File: config.mk
export PLATFORM = ihp-sg13g2
export DESIGN_NAME = mmio_demux
export DESIGN_NICKNAME = d
export VERILOG_FILES = /design/src/rtl/mmio_demux_pkg.sv /design/src/rtl/mmio_addr_decode.sv /design/src/rtl/mmio_demux.sv
export SDC_FILE = /design/constraint.sdc
export NUM_CORES = 1
export LEC_CHECK = 0
export BUFFER_PORTS_ARGS = -buffer_cell sg13g2_buf_1
export CAP_MARGIN = 20
export CORE_MARGIN = 35
export CORE_UTILIZATION = 25
export DETAILED_ROUTE_END_ITERATION = 8
export GPL_TIMING_DRIVEN = 0
export MAX_ROUTING_LAYER = Metal4
export PLACE_DENSITY = 0.55
export SYNTH_ARGS = -nofsm -noshare
export SYNTH_HDL_FRONTEND = slang
export SYNTH_SLANG_ARGS = --single-unit
File: constraint.sdc
create_clock -name clk -period 1.7 [get_ports clk]
set_input_delay 0.085 -clock clk [delete_from_list [all_inputs] [get_ports clk]]
set_output_delay 0.085 -clock clk [all_outputs]
set_load 0.05 [all_outputs]
File: src/rtl/mmio_demux_pkg.sv
// Shared definitions for the MMIO demultiplexer: region encoding,
// region address windows and GPIO register offsets.
package mmio_demux_pkg;

  typedef enum logic [1:0] {
    RGN_DM   = 2'd0,
    RGN_ACC  = 2'd1,
    RGN_GPIO = 2'd2,
    RGN_NONE = 2'd3
  } region_e;

  // Region windows, expressed on the low 12 address bits. Any set bit
  // above bit 11 places an address outside every window.
  localparam logic [11:0] DM_BASE    = 12'h000;
  localparam logic [11:0] DM_LIMIT   = 12'h7FF;
  localparam logic [11:0] ACC_BASE   = 12'h800;
  localparam logic [11:0] ACC_LIMIT  = 12'h8FF;
  localparam logic [11:0] GPIO_BASE  = 12'h900;
  localparam logic [11:0] GPIO_LIMIT = 12'h9FF;

  // Word offsets inside the GPIO window.
  localparam logic [7:0] GPIO_OFF_GPI    = 8'h00;
  localparam logic [7:0] GPIO_OFF_GPO    = 8'h08;
  localparam logic [7:0] GPIO_OFF_STATUS = 8'h0C;

  // Inclusive window test on the low address bits.
  function automatic logic in_window(input logic [11:0] a,
                                     input logic [11:0] lo,
                                     input logic [11:0] hi);
    return (a >= lo) && (a <= hi);
  endfunction

endpackage

File: src/rtl/mmio_addr_decode.sv
// Purely combinational address decoder: CPU byte address in, region out.
// Window limits all end on a word boundary, so addr[1:0] never changes
// the outcome.
module mmio_addr_decode
  import mmio_demux_pkg::*;
#(
  parameter int ADDR_WIDTH = 32
) (
  input  logic [ADDR_WIDTH-1:0] addr,
  output region_e               region
);

  logic [11:0] addr_lo;
  logic        addr_hi_nz;

  // Classify the address into one of the four regions.
  always_comb begin
    addr_lo    = addr[11:0];
    addr_hi_nz = |addr[ADDR_WIDTH-1:12];
    region     = RGN_NONE;
    if (!addr_hi_nz) begin
      if (in_window(addr_lo, DM_BASE, DM_LIMIT)) begin
        region = RGN_DM;
      end else if (in_window(addr_lo, ACC_BASE, ACC_LIMIT)) begin
        region = RGN_ACC;
      end else if (in_window(addr_lo, GPIO_BASE, GPIO_LIMIT)) begin
        region = RGN_GPIO;
      end
    end
  end

endmodule

File: src/rtl/mmio_demux.sv
// CPU-side MMIO demultiplexer: routes stores to data memory, accelerator
// or the local GPIO block, and returns load data with a fixed one-cycle
// latency for every region. Owns the GPIO registers and a sticky error
// flag for accesses that hit no region.
module mmio_demux
  import mmio_demux_pkg::*;
#(
  parameter int DATA_WIDTH = 32,
  parameter int ADDR_WIDTH = 32
) (
  input  logic                  clk,
  input  logic                  rst,
  input  logic                  we,
  input  logic [ADDR_WIDTH-1:0] addr,
  input  logic [DATA_WIDTH-1:0] wd,
  output logic [DATA_WIDTH-1:0] rd,
  output logic                  we_dm,
  output logic                  we_acc,
  input  logic [DATA_WIDTH-1:0] dm_rd,
  input  logic [DATA_WIDTH-1:0] acc_rd,
  input  logic [DATA_WIDTH-1:0] gpio_in,
  output logic [DATA_WIDTH-1:0] gpio_out,
  output logic                  err
);

  region_e               region;
  logic [7:0]            gpio_off;
  logic                  gpio_wr;
  logic                  err_set;
  logic                  err_clr;

  logic [DATA_WIDTH-1:0] sync1_d,   sync1_q;
  logic [DATA_WIDTH-1:0] sync2_d,   sync2_q;
  logic [DATA_WIDTH-1:0] gpo_d,     gpo_q;
  logic                  err_d,     err_q;
  region_e               rd_sel_d,  rd_sel_q;
  logic [DATA_WIDTH-1:0] rd_gpio_d, rd_gpio_q;

  mmio_addr_decode #(
    .ADDR_WIDTH (ADDR_WIDTH)
  ) u_decode (
    .addr   (addr),
    .region (region)
  );

  // Same-cycle write strobes and GPIO register selection.
  always_comb begin
    we_dm    = we && (region == RGN_DM);
    we_acc   = we && (region == RGN_ACC);
    gpio_off = {addr[7:2], 2'b00};
    gpio_wr  = we && (region == RGN_GPIO);
  end

  // Next-state for synchronizer, GPIO registers, error flag and read path.
  always_comb begin
    sync1_d = gpio_in;
    sync2_d = sync1_q;

    gpo_d = gpo_q;
    if (gpio_wr && (gpio_off == GPIO_OFF_GPO)) begin
      gpo_d = wd;
    end

    // Every cycle counts as a read, so an unmapped address always sets
    // the flag. Set has priority over a STATUS clear.
    err_set = (region == RGN_NONE);
    err_clr = gpio_wr && (gpio_off == GPIO_OFF_STATUS) && wd[0];
    err_d   = err_q;
    if (err_clr) begin
      err_d = 1'b0;
    end
    if (err_set) begin
      err_d = 1'b1;
    end

    rd_sel_d = region;

    // Read value is taken from current (pre-write) register contents.
    rd_gpio_d = '0;
    if (region == RGN_GPIO) begin
      case (gpio_off)
        GPIO_OFF_GPI:    rd_gpio_d    = sync2_q;
        GPIO_OFF_GPO:    rd_gpio_d    = gpo_q;
        GPIO_OFF_STATUS: rd_gpio_d[0] = err_q;
        default:         rd_gpio_d    = '0;
      endcase
    end
  end

  // State registers; reset drops any pending read and any GPIO store.
  always_ff @(posedge clk) begin
    if (rst) begin
      sync1_q   <= '0;
      sync2_q   <= '0;
      gpo_q     <= '0;
      err_q     <= 1'b0;
      rd_sel_q  <= RGN_NONE;
      rd_gpio_q <= '0;
    end else begin
      sync1_q   <= sync1_d;
      sync2_q   <= sync2_d;
      gpo_q     <= gpo_d;
      err_q     <= err_d;
      rd_sel_q  <= rd_sel_d;
      rd_gpio_q <= rd_gpio_d;
    end
  end

  // Load data return, steered by the region registered last cycle.
  always_comb begin
    rd = '0;
    case (rd_sel_q)
      RGN_DM:   rd = dm_rd;
      RGN_ACC:  rd = acc_rd;
      RGN_GPIO: rd = rd_gpio_q;
      default:  rd = '0;
    endcase
    gpio_out = gpo_q;
    err      = err_q;
  end

endmodule

File: ihp-sg13g2_excerpts/config.mk
# Excerpt of ihp-sg13g2/config.mk
# The design's config.mk overrides what is set with ?=.
export DONT_USE_CELLS += \
sg13g2_lgcp_1 \
sg13g2_sighold \
sg13g2_slgcp_1 \
sg13g2_dfrbp_2
export CORE_MARGIN ?= 17.5
export PLACE_DENSITY ?= 0.65
export MIN_ROUTING_LAYER    ?= Metal2
export MAX_ROUTING_LAYER    ?= Metal5
File: ihp-sg13g2_excerpts/tech.lef
# Excerpt of ihp-sg13g2/lef/sg13g2_tech.lef
LAYER Metal2
  TYPE ROUTING ;
  DIRECTION VERTICAL ;
  PITCH 0.48 ;
  WIDTH 0.20 ;
END Metal2
LAYER Metal3
  TYPE ROUTING ;
  DIRECTION HORIZONTAL ;
  PITCH 0.42 ;
  WIDTH 0.20 ;
END Metal3
LAYER Metal4
  TYPE ROUTING ;
  DIRECTION VERTICAL ;
  PITCH 0.48 ;
  WIDTH 0.20 ;
END Metal4
LAYER Metal5
  TYPE ROUTING ;
  DIRECTION HORIZONTAL ;
  PITCH 0.42 ;
  WIDTH 0.20 ;
END Metal5
# Excerpt of ihp-sg13g2/lef/sg13g2_stdcell.lef
SITE CoreSite
  CLASS CORE ;
  SIZE 0.48 BY 3.78 ;
END CoreSite
File: ihp-sg13g2_excerpts/setRC.tcl
# Excerpt of ihp-sg13g2/setRC.tcl
# kohm/um and pF/um, for estimates until the routed wires are extracted.
set_layer_rc -layer Metal2 -resistance 2.53519E-03 -capacitance 1.69121E-04
set_layer_rc -layer Metal3 -resistance 1.54329E-03 -capacitance 1.82832E-04
set_layer_rc -layer Metal4 -resistance 6.31424E-04 -capacitance 1.66454E-04
set_layer_rc -layer Metal5 -resistance 6.84051E-04 -capacitance 8.57431E-05
set_wire_rc -signal -resistance 2.07259E-03 -capacitance 1.73072E-04
set_wire_rc -clock -resistance 2.48603E-03 -capacitance 1.44812E-04
File: ihp-sg13g2_excerpts/cells.lib
/* Excerpt of the cell library that the flow read, with its values unchanged. Cells: for some kinds
   of gate, the type with the most total area after synthesis of run 1. Some cells of the worst
   setup path after synthesis of run 1 are included. Some of that path's arcs have their delay
   table, in full. Where several tables fit an arc's edges, the slowest sets its delay; tables that
   set no delay on this path are left out. Further tables are examples, with their first few index
   points only. Other cells, attributes and tables are omitted. */
/* ihp-sg13g2/lib/sg13g2_stdcell_typ_1p20V_25C.lib */
library (sg13g2_stdcell_typ_1p20V_25C) {
  delay_model : table_lookup;
  capacitive_load_unit (1,pf);
  leakage_power_unit : "1pW";
  time_unit : "1ns";
  voltage_unit : "1V";
  nom_temperature : 25;
  nom_voltage : 1.2;
  operating_conditions (sg13g2_stdcell_typ_1p20V_25C) {
    process : 1;
    temperature : 25;
    voltage : 1.2;
  }
  power_lut_template (POWER_7x7ds1) {
    variable_1 : input_transition_time;
    variable_2 : total_output_net_capacitance;
  }
  lu_table_template (TIMING_DELAY_7x7ds1) {
    variable_1 : input_net_transition;
    variable_2 : total_output_net_capacitance;
  }
  power_lut_template (passive_POWER_7x1ds1) {
    variable_1 : input_transition_time;
  }
  cell (sg13g2_a21oi_1) {
    area : 9.072;
    cell_leakage_power : 114.477;
    pin (Y) {
      direction : "output";
      function : "!((A1*A2)+B1)";
    }
    pin (A1) {
      direction : "input";
      capacitance : 0.00301392;
    }
    pin (A2) {
      direction : "input";
      capacitance : 0.00304949;
    }
    pin (B1) {
      direction : "input";
      capacitance : 0.00287829;
    }
  }
  cell (sg13g2_buf_1) {
    area : 7.2576;
    cell_leakage_power : 110.317;
    pin (X) {
      direction : "output";
      function : "A";
    }
    pin (A) {
      direction : "input";
      capacitance : 0.00226339;
    }
  }
  cell (sg13g2_dfrbpq_1) {
    area : 48.9888;
    cell_leakage_power : 510.516;
    pin (Q) {
      direction : "output";
      function : "IQ";
    }
    pin (CLK) {
      direction : "input";
      capacitance : 0.00276968;
      internal_power () {
        rise_power (passive_POWER_7x1ds1) {
          index_1 ("0.0186, 0.0966");
          values ( \
            "0.0110468, 0.0106605" \
          );
        }
      }
    }
    pin (D) {
      direction : "input";
      capacitance : 0.00141962;
    }
    pin (RESET_B) {
      direction : "input";
      capacitance : 0.00508666;
    }
    ff (IQ,IQN) {
      clear : "RESET_B'";
      clocked_on : "CLK";
      next_state : "D";
    }
  }
  cell (sg13g2_mux2_1) {
    area : 18.144;
    cell_leakage_power : 246.339;
    pin (X) {
      direction : "output";
      function : "(!S*A0)+(S*A1)";
      timing () {
        related_pin : "S";
        timing_sense : negative_unate;
        timing_type : combinational;
        when : "(A0 * !A1)";
        cell_fall (TIMING_DELAY_7x7ds1) {
          index_1 ("0.0186, 0.0966, 0.174, 0.3294, 0.6408, 1.263, 2.5074");
          index_2 ("0.001, 0.0234, 0.039, 0.0648, 0.108, 0.18, 0.3");
          values ( \
            "0.138607, 0.204684, 0.240811, 0.299048, 0.395457, 0.555442, 0.821987", \
            "0.171992, 0.237997, 0.274246, 0.332492, 0.428918, 0.58914, 0.855724", \
            "0.193266, 0.259153, 0.295551, 0.353757, 0.450214, 0.610351, 0.876965", \
            "0.223782, 0.289763, 0.326061, 0.384371, 0.480781, 0.640974, 0.90745", \
            "0.268417, 0.334422, 0.370815, 0.429111, 0.525507, 0.685743, 0.952196", \
            "0.330238, 0.396961, 0.433315, 0.491585, 0.588106, 0.748273, 1.01484", \
            "0.412935, 0.481315, 0.517845, 0.576458, 0.672935, 0.833431, 1.0999" \
          );
        }
      }
    }
    pin (A0) {
      direction : "input";
      capacitance : 0.00278055;
    }
    pin (A1) {
      direction : "input";
      capacitance : 0.00288461;
    }
    pin (S) {
      direction : "input";
      capacitance : 0.00505031;
    }
  }
  cell (sg13g2_nand4_1) {
    area : 10.8864;
    pin (Y) {
      direction : "output";
      function : "!(A*B*C*D)";
      timing () {
        related_pin : "D";
        timing_sense : negative_unate;
        timing_type : combinational;
        cell_fall (TIMING_DELAY_7x7ds1) {
          index_1 ("0.0186, 0.0966, 0.174, 0.3294, 0.6408, 1.263, 2.5074");
          index_2 ("0.001, 0.0234, 0.039, 0.0648, 0.108, 0.18, 0.3");
          values ( \
            "0.0829563, 0.26089, 0.383439, 0.585524, 0.924268, 1.4886, 2.429", \
            "0.108794, 0.289985, 0.412895, 0.615797, 0.954387, 1.51909, 2.45905", \
            "0.1265, 0.313436, 0.436884, 0.639755, 0.978807, 1.54337, 2.48389", \
            "0.15249, 0.354015, 0.480567, 0.684932, 1.02435, 1.58912, 2.53059", \
            "0.187634, 0.422377, 0.557601, 0.77073, 1.11463, 1.68012, 2.62139", \
            "0.228723, 0.531543, 0.685669, 0.918641, 1.28188, 1.86062, 2.80524", \
            "0.284925, 0.693449, 0.885356, 1.15815, 1.56272, 2.18255, 3.1595" \
          );
        }
      }
    }
    pin (A) {
      direction : "input";
      capacitance : 0.00287103;
    }
    pin (B) {
      direction : "input";
      capacitance : 0.00301034;
    }
    pin (C) {
      direction : "input";
      capacitance : 0.00302907;
    }
    pin (D) {
      direction : "input";
      capacitance : 0.00299934;
    }
  }
  cell (sg13g2_nor2b_1) {
    area : 9.072;
    cell_leakage_power : 130.258;
    pin (Y) {
      direction : "output";
      function : "!(A+!B_N)";
      internal_power () {
        related_pin : "B_N";
        rise_power (POWER_7x7ds1) {
          index_1 ("0.0186, 0.0966, 0.174");
          index_2 ("0.001, 0.0234");
          values ( \
            "0.00436584, 0.0045332", \
            "0.00426615, 0.00448037", \
            "0.00423278, 0.00442954" \
          );
        }
      }
    }
    pin (A) {
      direction : "input";
      capacitance : 0.00292348;
    }
    pin (B_N) {
      direction : "input";
      capacitance : 0.00226593;
    }
  }
  cell (sg13g2_nor4_2) {
    area : 21.7728;
    pin (Y) {
      direction : "output";
      function : "!(A+B+C+D)";
      timing () {
        related_pin : "B";
        timing_sense : negative_unate;
        timing_type : combinational;
        cell_rise (TIMING_DELAY_7x7ds1) {
          index_1 ("0.0186, 0.0966, 0.174, 0.3294, 0.6408, 1.263, 2.5074");
          index_2 ("0.001, 0.0468, 0.078, 0.1296, 0.216, 0.36, 0.6");
          values ( \
            "0.106402, 0.381209, 0.565723, 0.870422, 1.38039, 2.23012, 3.64633", \
            "0.131772, 0.407908, 0.592791, 0.898184, 1.40872, 2.25888, 3.6756", \
            "0.148284, 0.429142, 0.614416, 0.91995, 1.43094, 2.28123, 3.69725", \
            "0.171035, 0.469407, 0.655678, 0.961455, 1.47611, 2.32276, 3.73989", \
            "0.198486, 0.541047, 0.735455, 1.04524, 1.55715, 2.40812, 3.82583", \
            "0.229612, 0.652975, 0.869757, 1.19948, 1.724, 2.5772, 3.99471", \
            "0.283305, 0.82364, 1.08197, 1.45514, 2.02385, 2.90841, 4.33699" \
          );
        }
      }
    }
    pin (A) {
      direction : "input";
      capacitance : 0.00575888;
    }
    pin (B) {
      direction : "input";
      capacitance : 0.00571716;
    }
    pin (C) {
      direction : "input";
      capacitance : 0.00567206;
    }
    pin (D) {
      direction : "input";
      capacitance : 0.00553397;
    }
  }
}
# Cells and area after synthesis of run 1, for the excerpt's cell types
[synth_cells_by_type]
columns = ["cell", "count", "area_um2"]
rows = [
  ["dfrbpq_1", 131, 6417.5],
  ["nor2b_1", 192, 1741.8],
  ["a21oi_1", 65, 589.7],
  ["mux2_1", 31, 562.5],
  ["buf_1", 45, 326.6],
  ["nor4_2", 1, 21.8],
  ["nand4_1", 1, 10.9],
  ["other types (19)", 134, 1246.5],
  ["all cells", 600, 10917.2],
]

# Worst setup path after synthesis of run 1, arc by arc
# No wires, ideal clock.
[synth_path_start]
kind = "input -> register"
port_arrival_ns = 0.0850
[synth_path_arcs]
columns = ["cell", "pins", "edges", "in_slew_ns", "fanout", "load_pF", "cell_delay_ns", "t_out_ns"]
rows = [
  ["nor2b_2", "B_N to Y", "rise to rise", 0.0000, 1, 0.0031, 0.0758, 0.1608],
  ["nand4_1", "D to Y", "rise to fall", 0.0320, 4, 0.0143, 0.1932, 0.3540],
  ["nor4_2", "B to Y", "fall to rise", 0.1913, 5, 0.0363, 0.3688, 0.7228],
  ["buf_8", "A to X", "rise to rise", 0.3622, 10, 0.0510, 0.1809, 0.9036],
  ["mux2_1", "S to X", "rise to fall", 0.0523, 1, 0.0014, 0.1543, 1.0579],
]
[synth_path_end]
arrival_ns = 1.0579
required_time_ns = 1.5782
path_slack_ns = 0.5203

==> results.yml, run 1 <==
clocking:
  clockRootBuffer: "buf_8"
  htreeDepth: 5
  clock_path_buffers: 3
  cts_tree: "built"
  path_clk_slew_ns: 0.02
  clk_latency_ns: 0.36
  cts_buffers: 49
  cts_sinks: 131
synth:
  ys_seq_area_share_pct: 58.8
  synth-main-ff-cell: "dfrbpq_1"
  synth-seq-cells: 131
  ys_types: 26
  syn_area_um2: 10900
  syn-instance-count: 600
  syn_avg_cell_area_um2: 18.2
  yosys_warnings: 1
placed_design:
  hpwl_um: 28100
  gp_congestion: 0.677
  port_buffers: 226
  pre_cts_ws_ns: -0.156
detailed_routing:
  routed_wl_um: 33100
  vias: 5478
  wl_per_cell_um: 29.7
  post-route-drc-count: 0
  route.metal4.wl_um: 826
  post_drt_via_cell_ratio: 4.92
  ant_nets: 0
  first_pass_iters: 4
  drtIter0Drc: 235
  wl_metal2_um: 19300
  dr_wl_metal3_um: 12900
power_and_ir_drop:
  p_comb_share_pct: 4.6
  p_seq_share_pct: 49.8
  peakVddDrop_mv: 11.2
  power.share.clock_pct: 45.6
  p_leak_nw: 1720
  p_sw_share_pct: 14.9
  intPower_mw: 7.26
  power_density_nw_per_um2: 519
  p_switching_mw: 1.27
critical_path:
  path_class: "reg2out"
  worstPathMaxFanout: 8
  cp.arrival_ns: 1.48
  cp.required_ns: 1.62
  start_kind: "flop"
  crit_path_end_kind: "primary output"
timing:
  rsz0062_at_grt: "true"
  hold_violations: 0
  tightest_slew_ns: 0.515
  finalMaxSlewViolations: 0
  setup_viol: 0
  tns_ns: 0
  fin_crit_ns: 1.57
  post-route-period-util_pct: 92.2
  post-route-worst-setup-slack_ns: 0.133
  drv_fanout: 1
  maxSlewHeadroom_pct: 79.4
  fmax_mhz: 638
  hold_ws_ns: 0.0233
  finClkSkew_ns: 0.00503
run_status:
  status: "complete, but fails checks"
  violations: "fanout limit"
die:
  dieArea_um2: 77800
  coreArea_um2: 42600
  nWellTaps: 0
  die_y_um: 279
  ioPinCount: 230
  die_width_um: 279
  start_util_pct: 25.6
  rows: 54
global_routing:
  grt-ovfl-total: 0
  grt_pass1_wl_um: 45900
  grt_max_degree: 17
  grt_pass1_vias: 5846
  antenna_found_initial: 0
  grt.total_usage_pct: 7.62
flow_run:
  cap_violations: 0
hold_path:
  min_path_type: "in2reg"
final_layout:
  area_growth_pct: 50.6
  final_nets: 1276
  final_common_cell: "buf_1"
  layout_common_cells: "278 x buf_1, 192 x nor2b_1, 131 x tiehi"
  diodes: 0
  layout-drive-gt1-share_pct: 8.44
-- sequential cells by signal, summed over array words and instances (netlist names) --
register / flops
rd_sel_q: 2
rd_gpio_q: 32
err: 1
sync2_q: 32
gpio_out: 32
sync1_q: 32
-- path summary, 6_finish.rpt --
path,start,endpoint,slack (ns),cells past startpoint
worst max-delay path,rd_sel_q[1],rd[11],0.13,8
worst min-delay path,addr[8],rd_sel_q[0],0.02,3
worst max register to register,gpio_out[0],rd_gpio_q[0],1.03,3
worst min register to register,sync1_q[27],sync2_q[27],0.25,1
-- stage by stage --
step                      power [mW]  instances  util, %  cell area [um2]
after detailed placement        4.57        999     32.4            13800
final                           8.53       1114     38.6            16400
after CTS                       8.58       1115     38.6            16400
after floorplan                 4.44        730        -            11900
after global placement          4.56        956     31.7            13500
after global routing            8.78       1114     38.6            16400
-- cell usage after synthesis, types with 2 or more instances --
master    count  area, um2
nor2b_1     192       1740
o21ai_1      34        308
buf_8         3       70.8
a21oi_1      65        590
dfrbpq_1    131       6420
nor2_1        2       14.5
and4_1        2       29.0
nor3_1       33        299
or2_1         2       18.1
nand3_1       3       27.2
mux2_1       31        562
mux2_2        2       39.9
nor2b_2       2       25.4
inv_1         3       16.3
and2_1        2       18.1
nor4_1        7       76.2
nand2_1      33        240
buf_1        45        327
-- power groups by stage --
stage	sequential, mW	combinational [mW]	clock (mW)
2_1_floorplan	4.28	0.160	0
6_report	4.25	0.388	3.89
4_1_cts	4.25	0.391	3.94
3_3_place_gp	4.28	0.276	0
3_5_place_dp	4.28	0.289	0
5_1_grt	4.25	0.430	4.10
-- worst max-delay path: stages (launching register included) --
cell and delay (ns):
dfrbpq_1 0.17, buf_1 0.11, buf_2 0.15, buf_1 0.13, buf_1 0.17, nor2b_1 0.06, a21oi_1 0.07, o21ai_1 0.07
buf_1 0.19
-- logic make-up after synthesis --
group | synth area share, %
AND/OR/NAND/NOR | 23.5
AO/OA/AOI/OAI | 8.33
other | 0.0665
multiplexers | 5.52
flip-flops | 58.8
buffers and inverters | 3.79
-- layout make-up --
class / count / area [um2]
fillers: 2776 / 26200
flip-flops and latches: 131 / 6420
multi-input cells: 417 / 4080
repair buffers: 333 / 3060
clock buffers: 49 / 1500
tie cells: 131 / 951
plain buffers: 47 / 394
clock inverters: 3 / 16.3
inverters: 3 / 16.3
-- per-layer routing --
layer | GRT usage [%] | vias to the layer above | share of wire [%]
Metal1 | - | 2989 | -
Metal3 | 7.76 | 90 | 39
Metal2 | 15.0 | 2399 | 58
Metal4 | 0.0827 | 0 | 2.5
Metal5 | - | - | 0
-- repair_timing --
action | 4_1_cts | 5_1_grt
setup buffers | 0 | 0
endpoints found under the hold margin | 64 | 0
endpoints found under the setup margin | 25 | 28
hold buffers | 64 | 0
cloned | 0 | 0
resized for setup | 28 | 9
Note: power is estimated with default switching activity, not from simulation.
==> run 2: changes to the inputs <==
--- a/config.mk
+++ b/config.mk
@@ -12,7 +12,6 @@
 export DETAILED_ROUTE_END_ITERATION = 8
 export GPL_TIMING_DRIVEN = 0
 export MAX_ROUTING_LAYER = Metal4
-export PLACE_DENSITY = 0.55
 export SYNTH_ARGS = -nofsm -noshare
 export SYNTH_HDL_FRONTEND = slang
 export SYNTH_SLANG_ARGS = --single-unit
==> run 2 against run 1 <==
Effect of this change: the run still ends with fanout limit unresolved; total power barely moved; setup slack improved by 0.015 ns; critical path depth fell by 1; die area did not move; via count rose by 3.1%; wire length rose by 1.9%; largest power group unchanged.
==> results.yml, run 2 (same netlist as run 1, synthesis figures left out) <==
critical_path:
  cp_slowest_cell: "dfrbpq_1"
  cp_slowest_stage_delay_ns: 0.18
  crit_path_end_kind: "primary output"
  cp.required_ns: 1.62
  start_kind: "flop"
  critical_path.top_delay_family: "buffers and inverters"
  cp.arrival_ns: 1.47
  path_class: "reg2out"
  crit_chain: "buf_1, buf_2, buf_1, buf_4, a21oi_1, o21ai_1, buf_4"
  worst-path-buf-inv: 5
  r2r-end: "rd_gpio_q[0]"
  worstSetupStartpoint: "rd_sel_q[1]"
  worstPathMaxFanout: 8
  r2r-start: "gpio_out[0]"
  r2r_setup_slack_ns: 1.06
  r2r_cells: 3
clocking:
  cts_setup_buffers: 0
  htreeDepth: 5
  cts_sinks: 131
  path_clk_slew_ns: 0.02
  clock_path_buffers: 3
  clk_latency_ns: 0.36
  cts_buffers: 49
  clockRootBuffer: "buf_8"
  cts_tree: "built"
global_routing:
  grt-ovfl-total: 0
  grt.total_usage_pct: 7.73
  antenna_found_initial: 0
  grt_pass1_vias: 5852
  grt_max_degree: 17
  grt_pass1_wl_um: 46600
detailed_routing:
  post_drt_via_cell_ratio: 5.06
  ant_nets: 0
  routed_wl_um: 33700
  vias: 5646
  post-route-drc-count: 0
  drtIter0Drc: 273
  first_pass_iters: 4
  wl_per_cell_um: 30.2
timing:
  fmax_mhz: 645
  hold_ws_ns: 0.0199
  fin_crit_ns: 1.55
  post-route-period-util_pct: 91.3
  rsz0062_at_grt: "false"
  drv_fanout: 1
  maxSlewHeadroom_pct: 79.3
  finClkSkew_ns: 0.00520
  finalMaxSlewViolations: 0
  hold_violations: 0
  tightest_slew_ns: 0.520
  setup_viol: 0
power_and_ir_drop:
  power_density_nw_per_um2: 518
  peakVddDrop_mv: 5.53
  p_leak_nw: 1730
hold_path:
  min_path_type: "in2reg"
  hold_depth: 4
  hold-path-endpoint: "rd_gpio_q[0]"
  hold_start: "addr[5]"
die:
  coreArea_um2: 42600
  die_y_um: 279
  start_util_pct: 25.6
  ioPinCount: 230
  rows: 54
  dieArea_um2: 77800
  die_width_um: 279
  nWellTaps: 0
final_layout:
  layout_common_cells: "278 x buf_1, 192 x nor2b_1, 131 x tiehi"
  diodes: 0
  layoutNonFillerInstCount: 1115
  layout-drive-gt1-share_pct: 8.43
  area_growth_pct: 50.9
  final_common_cell: "buf_1"
  finish.utilization_pct: 38.6
  final_nets: 1277
flow_run:
  cap_violations: 0
run_status:
  violations: "fanout limit"
  status: "complete, but fails checks"
placed_design:
  dpl.cell_count: 997
  hpwl_um: 28500
  gp_congestion: 0.671
  port_buffers: 226
[run 2: changes by cell type in the layout (fill, tap and decap cells not counted), sizes merged]
| cell | delta |
|---|---|
| dlygate4sd3 | +1 |
[run 2: timing repair]
action / CTS / global route
pin swaps: 0 / 0
endpoints found under the hold margin: 65 / 0
gates resized for setup: 28 / 11
hold buffers: 65 / 0
endpoints found under the setup margin: 25 / 27
[run 2: routing by layer]
metal / wire length [um] / part of all wire, % / vias to the layer above / global-route usage [%]
Metal3: 12000 / 36 / 157 / 7.26
Metal1: - / - / 2997 / -
Metal2: 19800 / 59 / 2492 / 15.8
Metal4: 1930 / 5.7 / 0 / 0.303
Metal5: 0 / 0 / - / -
[run 2: power breakdown]
part           internal [mW]  switching [mW]  total (mW)
Sequential              4.24         0.00905        4.25
Combinational          0.230           0.162       0.392
Clock                   2.79            1.10        3.89
Total                   7.26            1.27        8.53
[run 2: layout make-up]
class,count,area (um2)
repair buffers,334,3090
fillers,2700,26200
plain buffers,47,396
multi-input cells,417,4080
inverters,3,16.3
tie cells,131,951
clock inverters,3,16.3
clock buffers,49,1500
flip-flops and latches,131,6420
[run 2: worst max-delay path by stage]
| stage | end | cells after the start |
|---|---|---|
| floorplan | gpio_out[10] | 5 |
| global placement | gpio_out[20] | 6 |
| detailed placement | gpio_out[7] | 7 |
| CTS | rd[3] | 7 |
| global route | rd[28] | 7 |
| finish | rd[3] | 7 |
[run 2: per-stage QoR]
stage          worst slack (ns)  TNS, ns  power, mW  instance area (um2)
2_1_floorplan             0.520        0       4.44                11900
3_3_place_gp              0.146        0       4.55                13500
3_5_place_dp            -0.0928    -1.80       4.57                13800
4_1_cts                 0.00715        0       8.58                16400
5_1_grt                  0.0118        0       8.77                16500
6_report                  0.148        0       8.53                16500
[run 2: tightest hold or removal path, stage by stage]
cell and delay, ns:
buf_1 0.05, nor2_1 0.03, nand4_1 0.10, nor3_1 0.08
